**config.mk**
```make
export PLATFORM = asap7
export DESIGN_NAME = rx_byte_packer
export DESIGN_NICKNAME = d
export VERILOG_FILES = /design/src/rtl/rx_pkg.sv /design/src/rtl/rx_crc16.sv /design/src/rtl/rx_byte_packer.sv
export SDC_FILE = /design/constraint.sdc
export NUM_CORES = 1
export LEC_CHECK = 0
export BUFFER_PORTS_ARGS = -buffer_cell BUFx2_ASAP7_75t_R
export CAP_MARGIN = 15
export CELL_PAD_IN_SITES_DETAIL_PLACEMENT = 1
export CELL_PAD_IN_SITES_GLOBAL_PLACEMENT = 2
export CORE_ASPECT_RATIO = 1.1
export CORE_MARGIN = 1
export CORE_UTILIZATION = 35
export CORNER = TC
export DETAILED_ROUTE_END_ITERATION = 7
export PLACE_DENSITY_LB_ADDON = 0.1
export REMOVE_ABC_BUFFERS = 1
export SETUP_SLACK_MARGIN = 20.0
export SYNTH_ARGS = -nofsm -noshare
export SYNTH_HDL_FRONTEND = slang
export SYNTH_SLANG_ARGS = --single-unit
```
**constraint.sdc**
```tcl
# times in ps, capacitances in fF
create_clock -name w_clk -period 340 [get_ports w_clk]
set_input_delay 17 -clock w_clk [delete_from_list [all_inputs] [get_ports w_clk]]
set_output_delay 17 -clock w_clk [all_outputs]
set_load 3 [all_outputs]
```
**src/rtl/rx_pkg.sv**
```systemverilog
// Shared definitions for the receive byte packer: FSM state encoding,
// Gen2 CRC-16 constants and the partial-byte padding helper.
package rx_pkg;

   typedef enum logic [2:0] {
      IDLE    = 3'd0,
      COLLECT = 3'd1,
      PUSH    = 3'd2,
      DROP    = 3'd3,
      DONE    = 3'd4
   } rx_state_e;

   localparam logic [15:0] CRC16_POLY    = 16'h1021;
   localparam logic [15:0] CRC16_PRESET  = 16'hFFFF;
   localparam logic [15:0] CRC16_RESIDUE = 16'h1D0F;

   // Move the n received bits of a partial byte into their final positions
   // and zero-fill the slots that were never received.
   function automatic logic [7:0] pad_partial(input logic [7:0] sh,
                                              input logic [2:0] n,
                                              input logic       msb_first);
      logic [3:0] gap;
      gap = 4'd8 - {1'b0, n};
      if (msb_first)
         return sh << gap;
      else
         return sh >> gap;
   endfunction

endpackage

```
**src/rtl/rx_crc16.sv**
```systemverilog
// Serial bit-wise Gen2 CRC-16 (x^16 + x^12 + x^5 + 1), MSB-first feedback.
// init presets the register; enable folds bit_in into it.
module rx_crc16
   import rx_pkg::*;
(
   input  logic        w_clk,
   input  logic        reset_n,
   input  logic        init,
   input  logic        enable,
   input  logic        bit_in,
   output logic [15:0] crc
);

   logic fb;

   assign fb = crc[15] ^ bit_in;

   // Shift one bit per enabled cycle; preset has priority over a data bit.
   always_ff @(posedge w_clk or negedge reset_n) begin
      if (!reset_n)
         crc <= CRC16_PRESET;
      else if (init)
         crc <= CRC16_PRESET;
      else if (enable)
         crc <= {crc[14:0], 1'b0} ^ (fb ? CRC16_POLY : 16'h0000);
   end

endmodule

```
**src/rtl/rx_byte_packer.sv**
```systemverilog
// Packs decoded serial bits into bytes and pushes them into the receive FIFO,
// tracking per-frame byte count, overflow and trailing partial bits.
// Optional build macro RX_CRC16_CHECK_EN adds a Gen2 CRC-16 check and the
// crc_ok status output.
module rx_byte_packer
   import rx_pkg::*;
#(
   parameter int MAX_BYTES = 64,
   parameter int CNT_W     = 7,
   parameter bit MSB_FIRST = 1'b1
)(
   input  logic             w_clk,
   input  logic             reset_n,
   input  logic             en,
   input  logic             frame_start,
   input  logic             frame_end,
   input  logic             bit_valid,
   input  logic             bit_in,
   input  logic             fifo_full,
   output logic             fifo_write,
   output logic [7:0]       fifo_data,
   output logic             frame_done,
   output logic [CNT_W-1:0] byte_count,
   output logic [2:0]       trailing_bits,
   output logic             overflow,
   output logic             busy
`ifdef RX_CRC16_CHECK_EN
   ,
   output logic             crc_ok
`endif
);

   rx_state_e  state;
   logic [7:0] shift_q;
   logic [2:0] bit_cnt;
   logic       end_pending;

   logic [7:0] sh_nxt;
   logic [2:0] cnt_nxt;
   logic [7:0] cur_sh;
   logic [2:0] cur_cnt;
   logic       byte_done;
   logic       push_accept;

   // Next shift-register value and bit count assuming bit_in is taken now;
   // cur_* reflect the register after this cycle's bit (if any) for end handling.
   always_comb begin
      sh_nxt      = MSB_FIRST ? {shift_q[6:0], bit_in} : {bit_in, shift_q[7:1]};
      cnt_nxt     = bit_cnt + 3'd1;
      cur_sh      = bit_valid ? sh_nxt  : shift_q;
      cur_cnt     = bit_valid ? cnt_nxt : bit_cnt;
      byte_done   = bit_valid && (bit_cnt == 3'd7);
      push_accept = bit_valid && !end_pending;
   end

   assign fifo_write = (state == PUSH) && !fifo_full && en;
   assign busy       = (state != IDLE);

   // Frame FSM with registered status outputs and the byte hold register.
   always_ff @(posedge w_clk or negedge reset_n) begin
      if (!reset_n) begin
         state         <= IDLE;
         shift_q       <= 8'h00;
         bit_cnt       <= 3'd0;
         end_pending   <= 1'b0;
         fifo_data     <= 8'h00;
         frame_done    <= 1'b0;
         byte_count    <= '0;
         trailing_bits <= 3'd0;
         overflow      <= 1'b0;
      end else begin
         frame_done <= 1'b0;
         if (!en) begin
            state       <= IDLE;
            end_pending <= 1'b0;
         end else if (frame_start) begin
            // Start (or restart) a frame; a concurrent bit is discarded.
            state         <= COLLECT;
            bit_cnt       <= 3'd0;
            end_pending   <= 1'b0;
            byte_count    <= '0;
            trailing_bits <= 3'd0;
            overflow      <= 1'b0;
         end else begin
            case (state)
               IDLE: ;
               COLLECT: begin
                  if (bit_valid) begin
                     shift_q <= sh_nxt;
                     bit_cnt <= cnt_nxt;
                  end
                  if (byte_done) begin
                     fifo_data   <= sh_nxt;
                     end_pending <= frame_end;
                     state       <= PUSH;
                  end else if (frame_end) begin
                     if (cur_cnt == 3'd0) begin
                        state      <= DONE;
                        frame_done <= 1'b1;
                     end else begin
                        fifo_data     <= pad_partial(cur_sh, cur_cnt, MSB_FIRST);
                        trailing_bits <= cur_cnt;
                        bit_cnt       <= 3'd0;
                        end_pending   <= 1'b1;
                        state         <= PUSH;
                     end
                  end
               end
               PUSH: begin
                  if (frame_end)
                     end_pending <= 1'b1;
                  if (push_accept) begin
                     shift_q <= sh_nxt;
                     bit_cnt <= cnt_nxt;
                  end
                  if (fifo_write) begin
                     if (byte_count < CNT_W'(MAX_BYTES))
                        byte_count <= byte_count + 1'b1;
                     if (push_accept && byte_done) begin
                        // Held byte leaves on this edge, so the new one takes its place.
                        fifo_data <= sh_nxt;
                        state     <= PUSH;
                     end else if (end_pending || frame_end) begin
                        state      <= DONE;
                        frame_done <= 1'b1;
                     end else begin
                        state <= COLLECT;
                     end
                  end else if (push_accept && byte_done) begin
                     // Second byte completed with the first still stuck: frame is lost.
                     overflow <= 1'b1;
                     if (frame_end) begin
                        state      <= DONE;
                        frame_done <= 1'b1;
                     end else begin
                        state <= DROP;
                     end
                  end
               end
               DROP: begin
                  if (frame_end) begin
                     state      <= DONE;
                     frame_done <= 1'b1;
                  end
               end
               DONE: state <= IDLE;
               default: state <= IDLE;
            endcase
         end
      end
   end

`ifdef RX_CRC16_CHECK_EN
   logic        crc_init;
   logic        crc_en;
   logic [15:0] crc_val;

   assign crc_init = en && frame_start;
   assign crc_en   = en && !frame_start && bit_valid &&
                     ((state == COLLECT) || ((state == PUSH) && !end_pending));

   rx_crc16 u_crc (
      .w_clk   (w_clk),
      .reset_n (reset_n),
      .init    (crc_init),
      .enable  (crc_en),
      .bit_in  (bit_in),
      .crc     (crc_val)
   );

   // Latch the frame's CRC verdict while the FSM sits in DONE.
   always_ff @(posedge w_clk or negedge reset_n) begin
      if (!reset_n)
         crc_ok <= 1'b0;
      else if (en && (state == DONE))
         crc_ok <= (crc_val == CRC16_RESIDUE) && (trailing_bits == 3'd0);
   end
`endif

endmodule

```
**asap7_excerpts/config.mk**
```make
# Excerpt of asap7/config.mk
# A value set with ?= is a default, which the design's own settings replace.
export DONT_USE_CELLS          = *x1p*_ASAP7* *xp*_ASAP7*
export DONT_USE_CELLS          += SDF* ICG*
export MIN_ROUTING_LAYER       ?= M2
export MIN_CLK_ROUTING_LAYER   ?= M4
export MAX_ROUTING_LAYER       ?= M7
```
**asap7_excerpts/tech.lef**
```lef
# Excerpt of asap7/lef/asap7_tech_1x_201209.lef
LAYER M1
  TYPE ROUTING ;
  DIRECTION VERTICAL ;
  PITCH 0.036 ;
  WIDTH 0.018 ;
END M1
LAYER M2
  TYPE ROUTING ;
  DIRECTION HORIZONTAL ;
  WIDTH 0.018 ;
  PITCH 0.045 0.036 ;
END M2
LAYER M3
  TYPE ROUTING ;
  DIRECTION VERTICAL ;
  PITCH 0.036 ;
  WIDTH 0.018 ;
END M3
LAYER M4
  TYPE ROUTING ;
  DIRECTION HORIZONTAL ;
  PITCH 0.048 ;
  WIDTH 0.024 ;
END M4
LAYER M5
  TYPE ROUTING ;
  DIRECTION VERTICAL ;
  PITCH 0.048 ;
  WIDTH 0.024 ;
END M5
LAYER M6
  TYPE ROUTING ;
  DIRECTION HORIZONTAL ;
  PITCH 0.064 ;
  WIDTH 0.032 ;
END M6
LAYER M7
  TYPE ROUTING ;
  DIRECTION VERTICAL ;
  PITCH 0.064 ;
  WIDTH 0.032 ;
  TYPE ROUTING ;
  DIRECTION VERTICAL ;
END M7
# Excerpt of asap7/lef/asap7sc7p5t_28_R_1x_220121a.lef
SITE asap7sc7p5t
  CLASS CORE ;
  SIZE 0.054 BY 0.270 ;
END asap7sc7p5t
```
**asap7_excerpts/setRC.tcl**
```tcl
# Excerpt of asap7/setRC.tcl
# kohm/um and fF/um, for estimates until the routed wires are extracted.
set_layer_rc -layer M2 -resistance 4.62311E-02 -capacitance 1.84542E-01
set_layer_rc -layer M3 -resistance 3.63251E-02 -capacitance 1.53955E-01
set_layer_rc -layer M4 -resistance 2.03083E-02 -capacitance 1.89434E-01
set_layer_rc -layer M5 -resistance 1.93005E-02 -capacitance 1.71593E-01
set_layer_rc -layer M6 -resistance 1.18619E-02 -capacitance 1.76146E-01
set_layer_rc -layer M7 -resistance 1.25311E-02 -capacitance 1.47030E-01
set_wire_rc -signal -resistance 3.23151E-02 -capacitance 1.73323E-01
set_wire_rc -clock -resistance 5.13971E-02 -capacitance 1.44549E-01
```
**asap7_excerpts/cells.lib**
```liberty
/* An excerpt, not the whole library; the values are those that the flow read. Cells: for some kinds
   of gate, the type with the most total area after synthesis. It also covers part of the worst
   setup path after synthesis. Delay tables are given for some arcs of that path, cut to the rows
   and columns near its slews and loads. Of an arc's conditions, only those that set its delay on
   the path are kept. Further tables are examples, with their first few index points only. All files
   have the units and conditions of the first. Everything else is left out. */
/* asap7/lib/NLDM/asap7sc7p5t_INVBUF_RVT_TT_nldm_220122.lib.gz */
library (asap7sc7p5t_INVBUF_RVT_TT_nldm_211120) {
  delay_model : table_lookup;
  capacitive_load_unit (1,ff);
  leakage_power_unit : "1pW";
  time_unit : "1ps";
  voltage_unit : "1V";
  nom_temperature : 25;
  nom_voltage : 0.7;
  operating_conditions (PVT_0P7V_25C) {
    process : 1;
    temperature : 25;
    voltage : 0.7;
  }
  lu_table_template (delay_template_7x7_x1) {
    variable_1 : input_net_transition;
    variable_2 : total_output_net_capacitance;
  }
  cell (BUFx6f_ASAP7_75t_R) {
    area : 0.1458;
    pin (Y) {
      direction : output;
      function : "A";
      max_capacitance : 184.32;
      timing () {
        related_pin : "A";
        timing_sense : positive_unate;
        timing_type : combinational;
        cell_fall (delay_template_7x7_x1) {
          index_1 ("10, 20, 40");
          index_2 ("2.88, 5.76, 11.52, 23.04");
          values ( \
            "17.6858, 19.9362, 23.7036, 30.4251", \
            "21.2604, 23.4789, 27.2467, 33.9522", \
            "27.2737, 29.6023, 33.501, 40.2615" \
          );
        }
      }
    }
    pin (A) {
      direction : input;
      capacitance : 1.20287;
    }
  }
  cell (INVx1_ASAP7_75t_R) {
    area : 0.04374;
    leakage_power () {
      value : 51.1588;
    }
    pin (Y) {
      direction : output;
      function : "!A";
      max_capacitance : 46.08;
    }
    pin (A) {
      direction : input;
      capacitance : 0.619928;
    }
  }
}
/* asap7/lib/NLDM/asap7sc7p5t_OA_RVT_TT_nldm_211120.lib.gz */
library (asap7sc7p5t_OA_RVT_TT_nldm_211120) {
  lu_table_template (delay_template_7x7_x1) {
    variable_1 : input_net_transition;
    variable_2 : total_output_net_capacitance;
  }
  power_lut_template (power_template_7x7_x1) {
    variable_1 : input_transition_time;
    variable_2 : total_output_net_capacitance;
  }
  cell (OA21x2_ASAP7_75t_R) {
    area : 0.10206;
    leakage_power () {
      value : 177.822;
    }
    pin (Y) {
      direction : output;
      function : "(A1 * B) + (A2 * B)";
      max_capacitance : 92.16;
      timing () {
        related_pin : "B";
        timing_sense : positive_unate;
        timing_type : combinational;
        when : "(A1 * !A2)";
        cell_rise (delay_template_7x7_x1) {
          index_1 ("10, 20");
          index_2 ("1.44, 2.88");
          values ( \
            "22.9436, 26.6196", \
            "25.2324, 28.9025" \
          );
        }
      }
      internal_power () {
        related_pin : "B";
        when : "(!A1 * A2)";
        rise_power (power_template_7x7_x1) {
          index_1 ("5, 10");
          index_2 ("1.44, 2.88, 5.76");
          values ( \
            "0.171632, 0.179926, 0.188341", \
            "0.167973, 0.176017, 0.184647" \
          );
        }
      }
    }
    pin (A1) {
      direction : input;
      capacitance : 0.554684;
    }
    pin (A2) {
      direction : input;
      capacitance : 0.584891;
    }
    pin (B) {
      direction : input;
      capacitance : 0.572654;
    }
  }
}
/* asap7/lib/NLDM/asap7sc7p5t_SEQ_RVT_TT_nldm_220123.lib */
library (asap7sc7p5t_SEQ_RVT_TT_nldm_220123) {
  power_lut_template (passive_power_template_7x1) {
    variable_1 : input_transition_time;
  }
  cell (DFFASRHQNx1_ASAP7_75t_R) {
    area : 0.37908;
    leakage_power () {
      value : 288.555;
    }
    pin (QN) {
      direction : output;
      function : "IQN";
      max_capacitance : 46.08;
    }
    pin (CLK) {
      direction : input;
      capacitance : 0.462899;
      internal_power () {
        when : "(!D * !RESETN * !SETN * !QN)";
        rise_power (passive_power_template_7x1) {
          index_1 ("5, 10");
          values ( \
            "0.267014, 0.264108" \
          );
        }
      }
    }
    pin (D) {
      direction : input;
      capacitance : 0.561679;
    }
    pin (RESETN) {
      direction : input;
      capacitance : 0.73979;
    }
    pin (SETN) {
      direction : input;
      capacitance : 1.07945;
    }
    ff (IQN,IQNN) {
      clear : "!SETN";
      clocked_on : "CLK";
      next_state : "!D";
      preset : "!RESETN";
    }
  }
}
/* asap7/lib/NLDM/asap7sc7p5t_SIMPLE_RVT_TT_nldm_211120.lib.gz */
library (asap7sc7p5t_SIMPLE_RVT_TT_nldm_211120) {
  lu_table_template (delay_template_7x7_x1) {
    variable_1 : input_net_transition;
    variable_2 : total_output_net_capacitance;
  }
  cell (AND3x1_ASAP7_75t_R) {
    area : 0.08748;
    leakage_power () {
      value : 100.76;
    }
    pin (Y) {
      direction : output;
      function : "(A * B * C)";
      max_capacitance : 46.08;
    }
    pin (A) {
      direction : input;
      capacitance : 0.589755;
    }
    pin (B) {
      direction : input;
      capacitance : 0.553015;
    }
    pin (C) {
      direction : input;
      capacitance : 0.55229;
    }
  }
  cell (NAND2x1_ASAP7_75t_R) {
    area : 0.08748;
    leakage_power () {
      value : 91.2355;
    }
    pin (Y) {
      direction : output;
      function : "(!A) + (!B)";
      max_capacitance : 46.08;
    }
    pin (A) {
      direction : input;
      capacitance : 0.990183;
    }
    pin (B) {
      direction : input;
      capacitance : 0.990331;
    }
  }
  cell (NAND2x2_ASAP7_75t_R) {
    area : 0.1458;
    pin (Y) {
      direction : output;
      function : "(!A) + (!B)";
      max_capacitance : 92.16;
      timing () {
        related_pin : "B";
        timing_sense : negative_unate;
        timing_type : combinational;
        cell_rise (delay_template_7x7_x1) {
          index_1 ("10, 20, 40");
          index_2 ("1.44, 2.88, 5.76");
          values ( \
            "10.295, 13.3457, 19.2224", \
            "13.4508, 16.9193, 22.8014", \
            "17.9853, 22.6464, 30.0821" \
          );
        }
      }
    }
    pin (A) {
      direction : input;
      capacitance : 1.92205;
    }
    pin (B) {
      direction : input;
      capacitance : 2.03952;
    }
  }
  cell (OR4x1_ASAP7_75t_R) {
    area : 0.10206;
    pin (Y) {
      direction : output;
      function : "(A) + (B) + (C) + (D)";
      max_capacitance : 46.08;
      timing () {
        related_pin : "D";
        timing_sense : positive_unate;
        timing_type : combinational;
        cell_fall (delay_template_7x7_x1) {
          index_1 ("5, 10, 20");
          index_2 ("0.72, 1.44, 2.88, 5.76");
          values ( \
            "36.674, 40.7448, 47.3437, 58.3922", \
            "37.6846, 41.7428, 48.3407, 59.393", \
            "39.549, 43.6281, 50.2253, 61.2706" \
          );
        }
      }
    }
    pin (A) {
      direction : input;
      capacitance : 0.596175;
    }
    pin (B) {
      direction : input;
      capacitance : 0.551855;
    }
    pin (C) {
      direction : input;
      capacitance : 0.547777;
    }
    pin (D) {
      direction : input;
      capacitance : 0.567232;
    }
  }
}
```
# == Use of the excerpt's cells after synthesis ==
# synth_cells_by_type
cell_type,n,total_area_um2
DFFASRHQNx1,35,13.268
OA21x2,32,3.266
NAND2x1,24,2.100
AND3x1,23,2.012
INVx1,43,1.881
OR4x1,10,1.021
BUFx6f,2,0.292
NAND2x2,1,0.146
other types (25),143,14.930
all cells,313,38.914

# == Worst setup path after synthesis, arc by arc ==
# OpenSTA, ideal clock, no wires.
# synth_launch
path_type,reg-to-reg
launch_clock_arrival_ps,0.0
# synth_path_arcs
cell_type,arc,edge_in_out,in_slew_ps,output_load_fF,arc_delay_ps
DFFASRHQNx1,CLK to QN,rise to fall,0.0,4.60,73.5
OR2x6,A to Y,fall to fall,49.1,2.84,38.4
OR4x1,D to Y,fall to fall,12.2,3.16,49.8
OA21x2,A2 to Y,fall to fall,30.6,0.57,29.3
OR4x1,D to Y,fall to fall,8.9,1.20,40.2
BUFx6f,A to Y,fall to fall,17.5,8.85,24.6
BUFx12f,A to Y,fall to fall,14.8,10.62,21.8
NAND2x2,B to Y,fall to rise,11.7,0.57,9.0
OA21x2,B to Y,rise to rise,16.4,0.56,22.2
# synth_capture
t_arrival_ps,308.7
required_ps,321.2
slack_ps,12.5

==> reports/qor.yml <==
run_status:
  status: "complete, but fails checks"
  violations: "hold timing"
layout:
  final_area_um2: 46.1
  multi_input_area_um2: 21.9
  final_cell_mix: "INVx1 (43), BUFx2 (36), DFFASRHQNx1 (35), TIEHIx1 (35), OA21x2 (32)"
  fin_cells: 465
  seq_area_um2: 13.3
  nFillCells: 732
  diodes: 0
  utilization: 0.427
  drive_gt1_frac: 0.322
  syn2layout_area_growth_pct: 18.4
  nets: 392
  final_common_cell: "INVx1"
die:
  design.core.area_um2: 108
  die_y_um: 13.1
  rows: 40
  initial_core_util: 0.361
  die_w_um: 12.1
  dieArea_um2: 157
  io_pins: 30
yosys:
  ys_seq_area_frac: 0.341
  syn_area_um2: 38.9
  avgSynthCellArea_um2: 0.124
  synthCells: 313
  synthDominantCellAreaShare: 0.341
  yosysUniqueCellTypes: 33
  synth_largest_area_cell: "DFFASRHQNx1"
  ys_ff_latch: 35
  ys_top_cells_by_area: "DFFASRHQNx1 (34%), OA21x2 (8.4%), NAND2x1 (5.4%), AND3x1 (5.2%), INVx1 (4.8%)"
  yosysWarningCount: 1
critical_path:
  cp-startpoint: "state[1]"
  end_kind: "flop"
  critPathMaxFanout: 16
  critPathRequiredTime_ps: 381
  reg2reg_depth: 7
  startpoint_type: "flop"
  r2r_start: "state[1]"
  crit_arrival_ps: 355
  path_class: "reg2reg"
timing:
  whs_ps: -1.12
  setup_viol: 0
  timing.final.crit_share: 0.924
  timing.final.ws_setup_ps: 26.0
  fmax_mhz: 3180
  relSlewSlack: 0.498
  finalHoldViolCount: 2
  drv_slew: 0
  post-route-min-period_ps: 314
  rsz0062_at_grt: "true"
  skew_ps: 3.13
  tightest_slew_ps: 161
clock_network:
  clock_sinks: 35
  cts_tree: "built"
  clock_path_buffers: 2
  cts_htree_levels: 2
  clk_pin_slew_ps: 24
  clock_latency_ps: 57
  cts_buffers: 5
  clockRootBuffer: "BUFx4"
placed_design:
  postPlaceCellArea_um2: 44.3
  dp_hpwl_um: 695
  dp.cells: 448
  port-buffer-count: 29
  pre_cts_ws_ps: 26.9
  gp_congestion: 0.538
grt:
  grt-ovfl-total: 0
  grt_pass1_vias: 3024
  grt_max_degree: 36
  grtUsageTotal: 0.0755
  grt_pass1_wl_um: 1520
worst_hold_path:
  worstHoldPathType: "in2async"
route:
  routed_via_density: 6.78
  drc: 0
  ant_nets: 0
  vias: 3151
  wl_um: 932
  wire_per_inst_um: 2.00
  drtPass1Iterations: 3
  drt_iter0_markers: 72
power_and_ir_drop:
  power.density_nw_per_um2: 7450
  p_leak_nw: 35.9
  peakVddDrop_mv: 2.10
  power_mw: 0.343
flow_run:
  max_cap_viol_count: 0
layout make-up:
cell class,instances,area share
repair buffers,51,0.0905
inverters,44,0.0421
flip-flops and latches,35,0.288
tie cells,35,0.0332
multi-input cells,212,0.475
well taps,80,0.0506
clock inverters,1,0.00158
clock buffers,7,0.0193
worst paths after layout:
check                                   end  slack (ps)
min in group w_clk               bit_cnt[1]           6
min                              shift_q[5]          -1
max in group asynchronous  trailing_bits[0]         304
max                            fifo_data[2]          26
max reg2reg                    fifo_data[2]          26
min reg2reg                    fifo_data[7]          56
synth_stat cells (all sizes together):
cell type,n
AND2,13
AND3,23
AND4,3
AND5,2
AO21,14
AO22,3
AO221,2
AO32,12
AO33,2
AOI21,11
AOI211,1
AOI22,5
AOI221,1
BUF,21
DFFASRHQN,35
INV,44
NAND2,25
NAND3,1
NOR2,15
OA21,32
OA211,9
OAI21,3
OR2,1
OR3,17
OR4,10
OR5,2
TIEHI,1
XNOR2,5
routing by layer:
layer  up-vias  wire, µm  track usage
M5           0        23       0.0204
M7           -         0            0
M2        1798       387        0.173
M4          25        52       0.0150
M3         122       469        0.157
M6           0         0            0
M1        1206         -            -
critical path, cell delays in order (launching register included):
cell and delay (ps):
DFFASRHQNx1 72, BUFx6f 27, OR4x1 53, OA21x2 31, OR4x1 43, BUFx6f 30, NAND2x1 15, OA21x2 23
flip-flops by register name, indices dropped and copies added (netlist names):
signal         count
fifo_data          8
shift_q            8
byte_count         7
bit_cnt            3
state              3
trailing_bits      3
end_pending        1
frame_done         1
overflow           1
power breakdown:
group / leakage [nW] / total, mW / internal (mW) / switching (mW)
sequential: 5.60 / 0.135 / 0.111 / 0.0232
clock: 1.22 / 0.0943 / 0.0498 / 0.0445
combinational: 29.1 / 0.114 / 0.0548 / 0.0597
total: 35.9 / 0.343 / 0.216 / 0.127
per-stage QoR:
stage | setup TNS [ps] | hold WS [ps]
6_report | 0 | -1.12
5_1_grt | 0 | 3.84
4_1_cts | 0 | 1.30
3_5_place_dp | 0 | 47.5
3_3_place_gp | 0 | 47.2
2_1_floorplan | -544 | -4.16
cell families (layout without fill, tap and decap cells):
kind of cell / after synthesis / in the layout / share of synthesized area
xor+xnor: 5 / 5 / 0.0210
compound gates: 95 / 95 / 0.274
flops: 35 / 35 / 0.341
simple gates: 112 / 112 / 0.265
other cells: 1 / 35 / 0.00112
buf+inv: 65 / 103 / 0.0978
repair_timing:
action                                 4_1_cts  5_1_grt
resized for setup                            0        2
hold buffers                                 7        0
endpoints found under the hold margin       40        0
setup buffers                                0        2
setup endpoints to repair                    0       15
No activity file was read; power rests on OpenSTA's default activity.
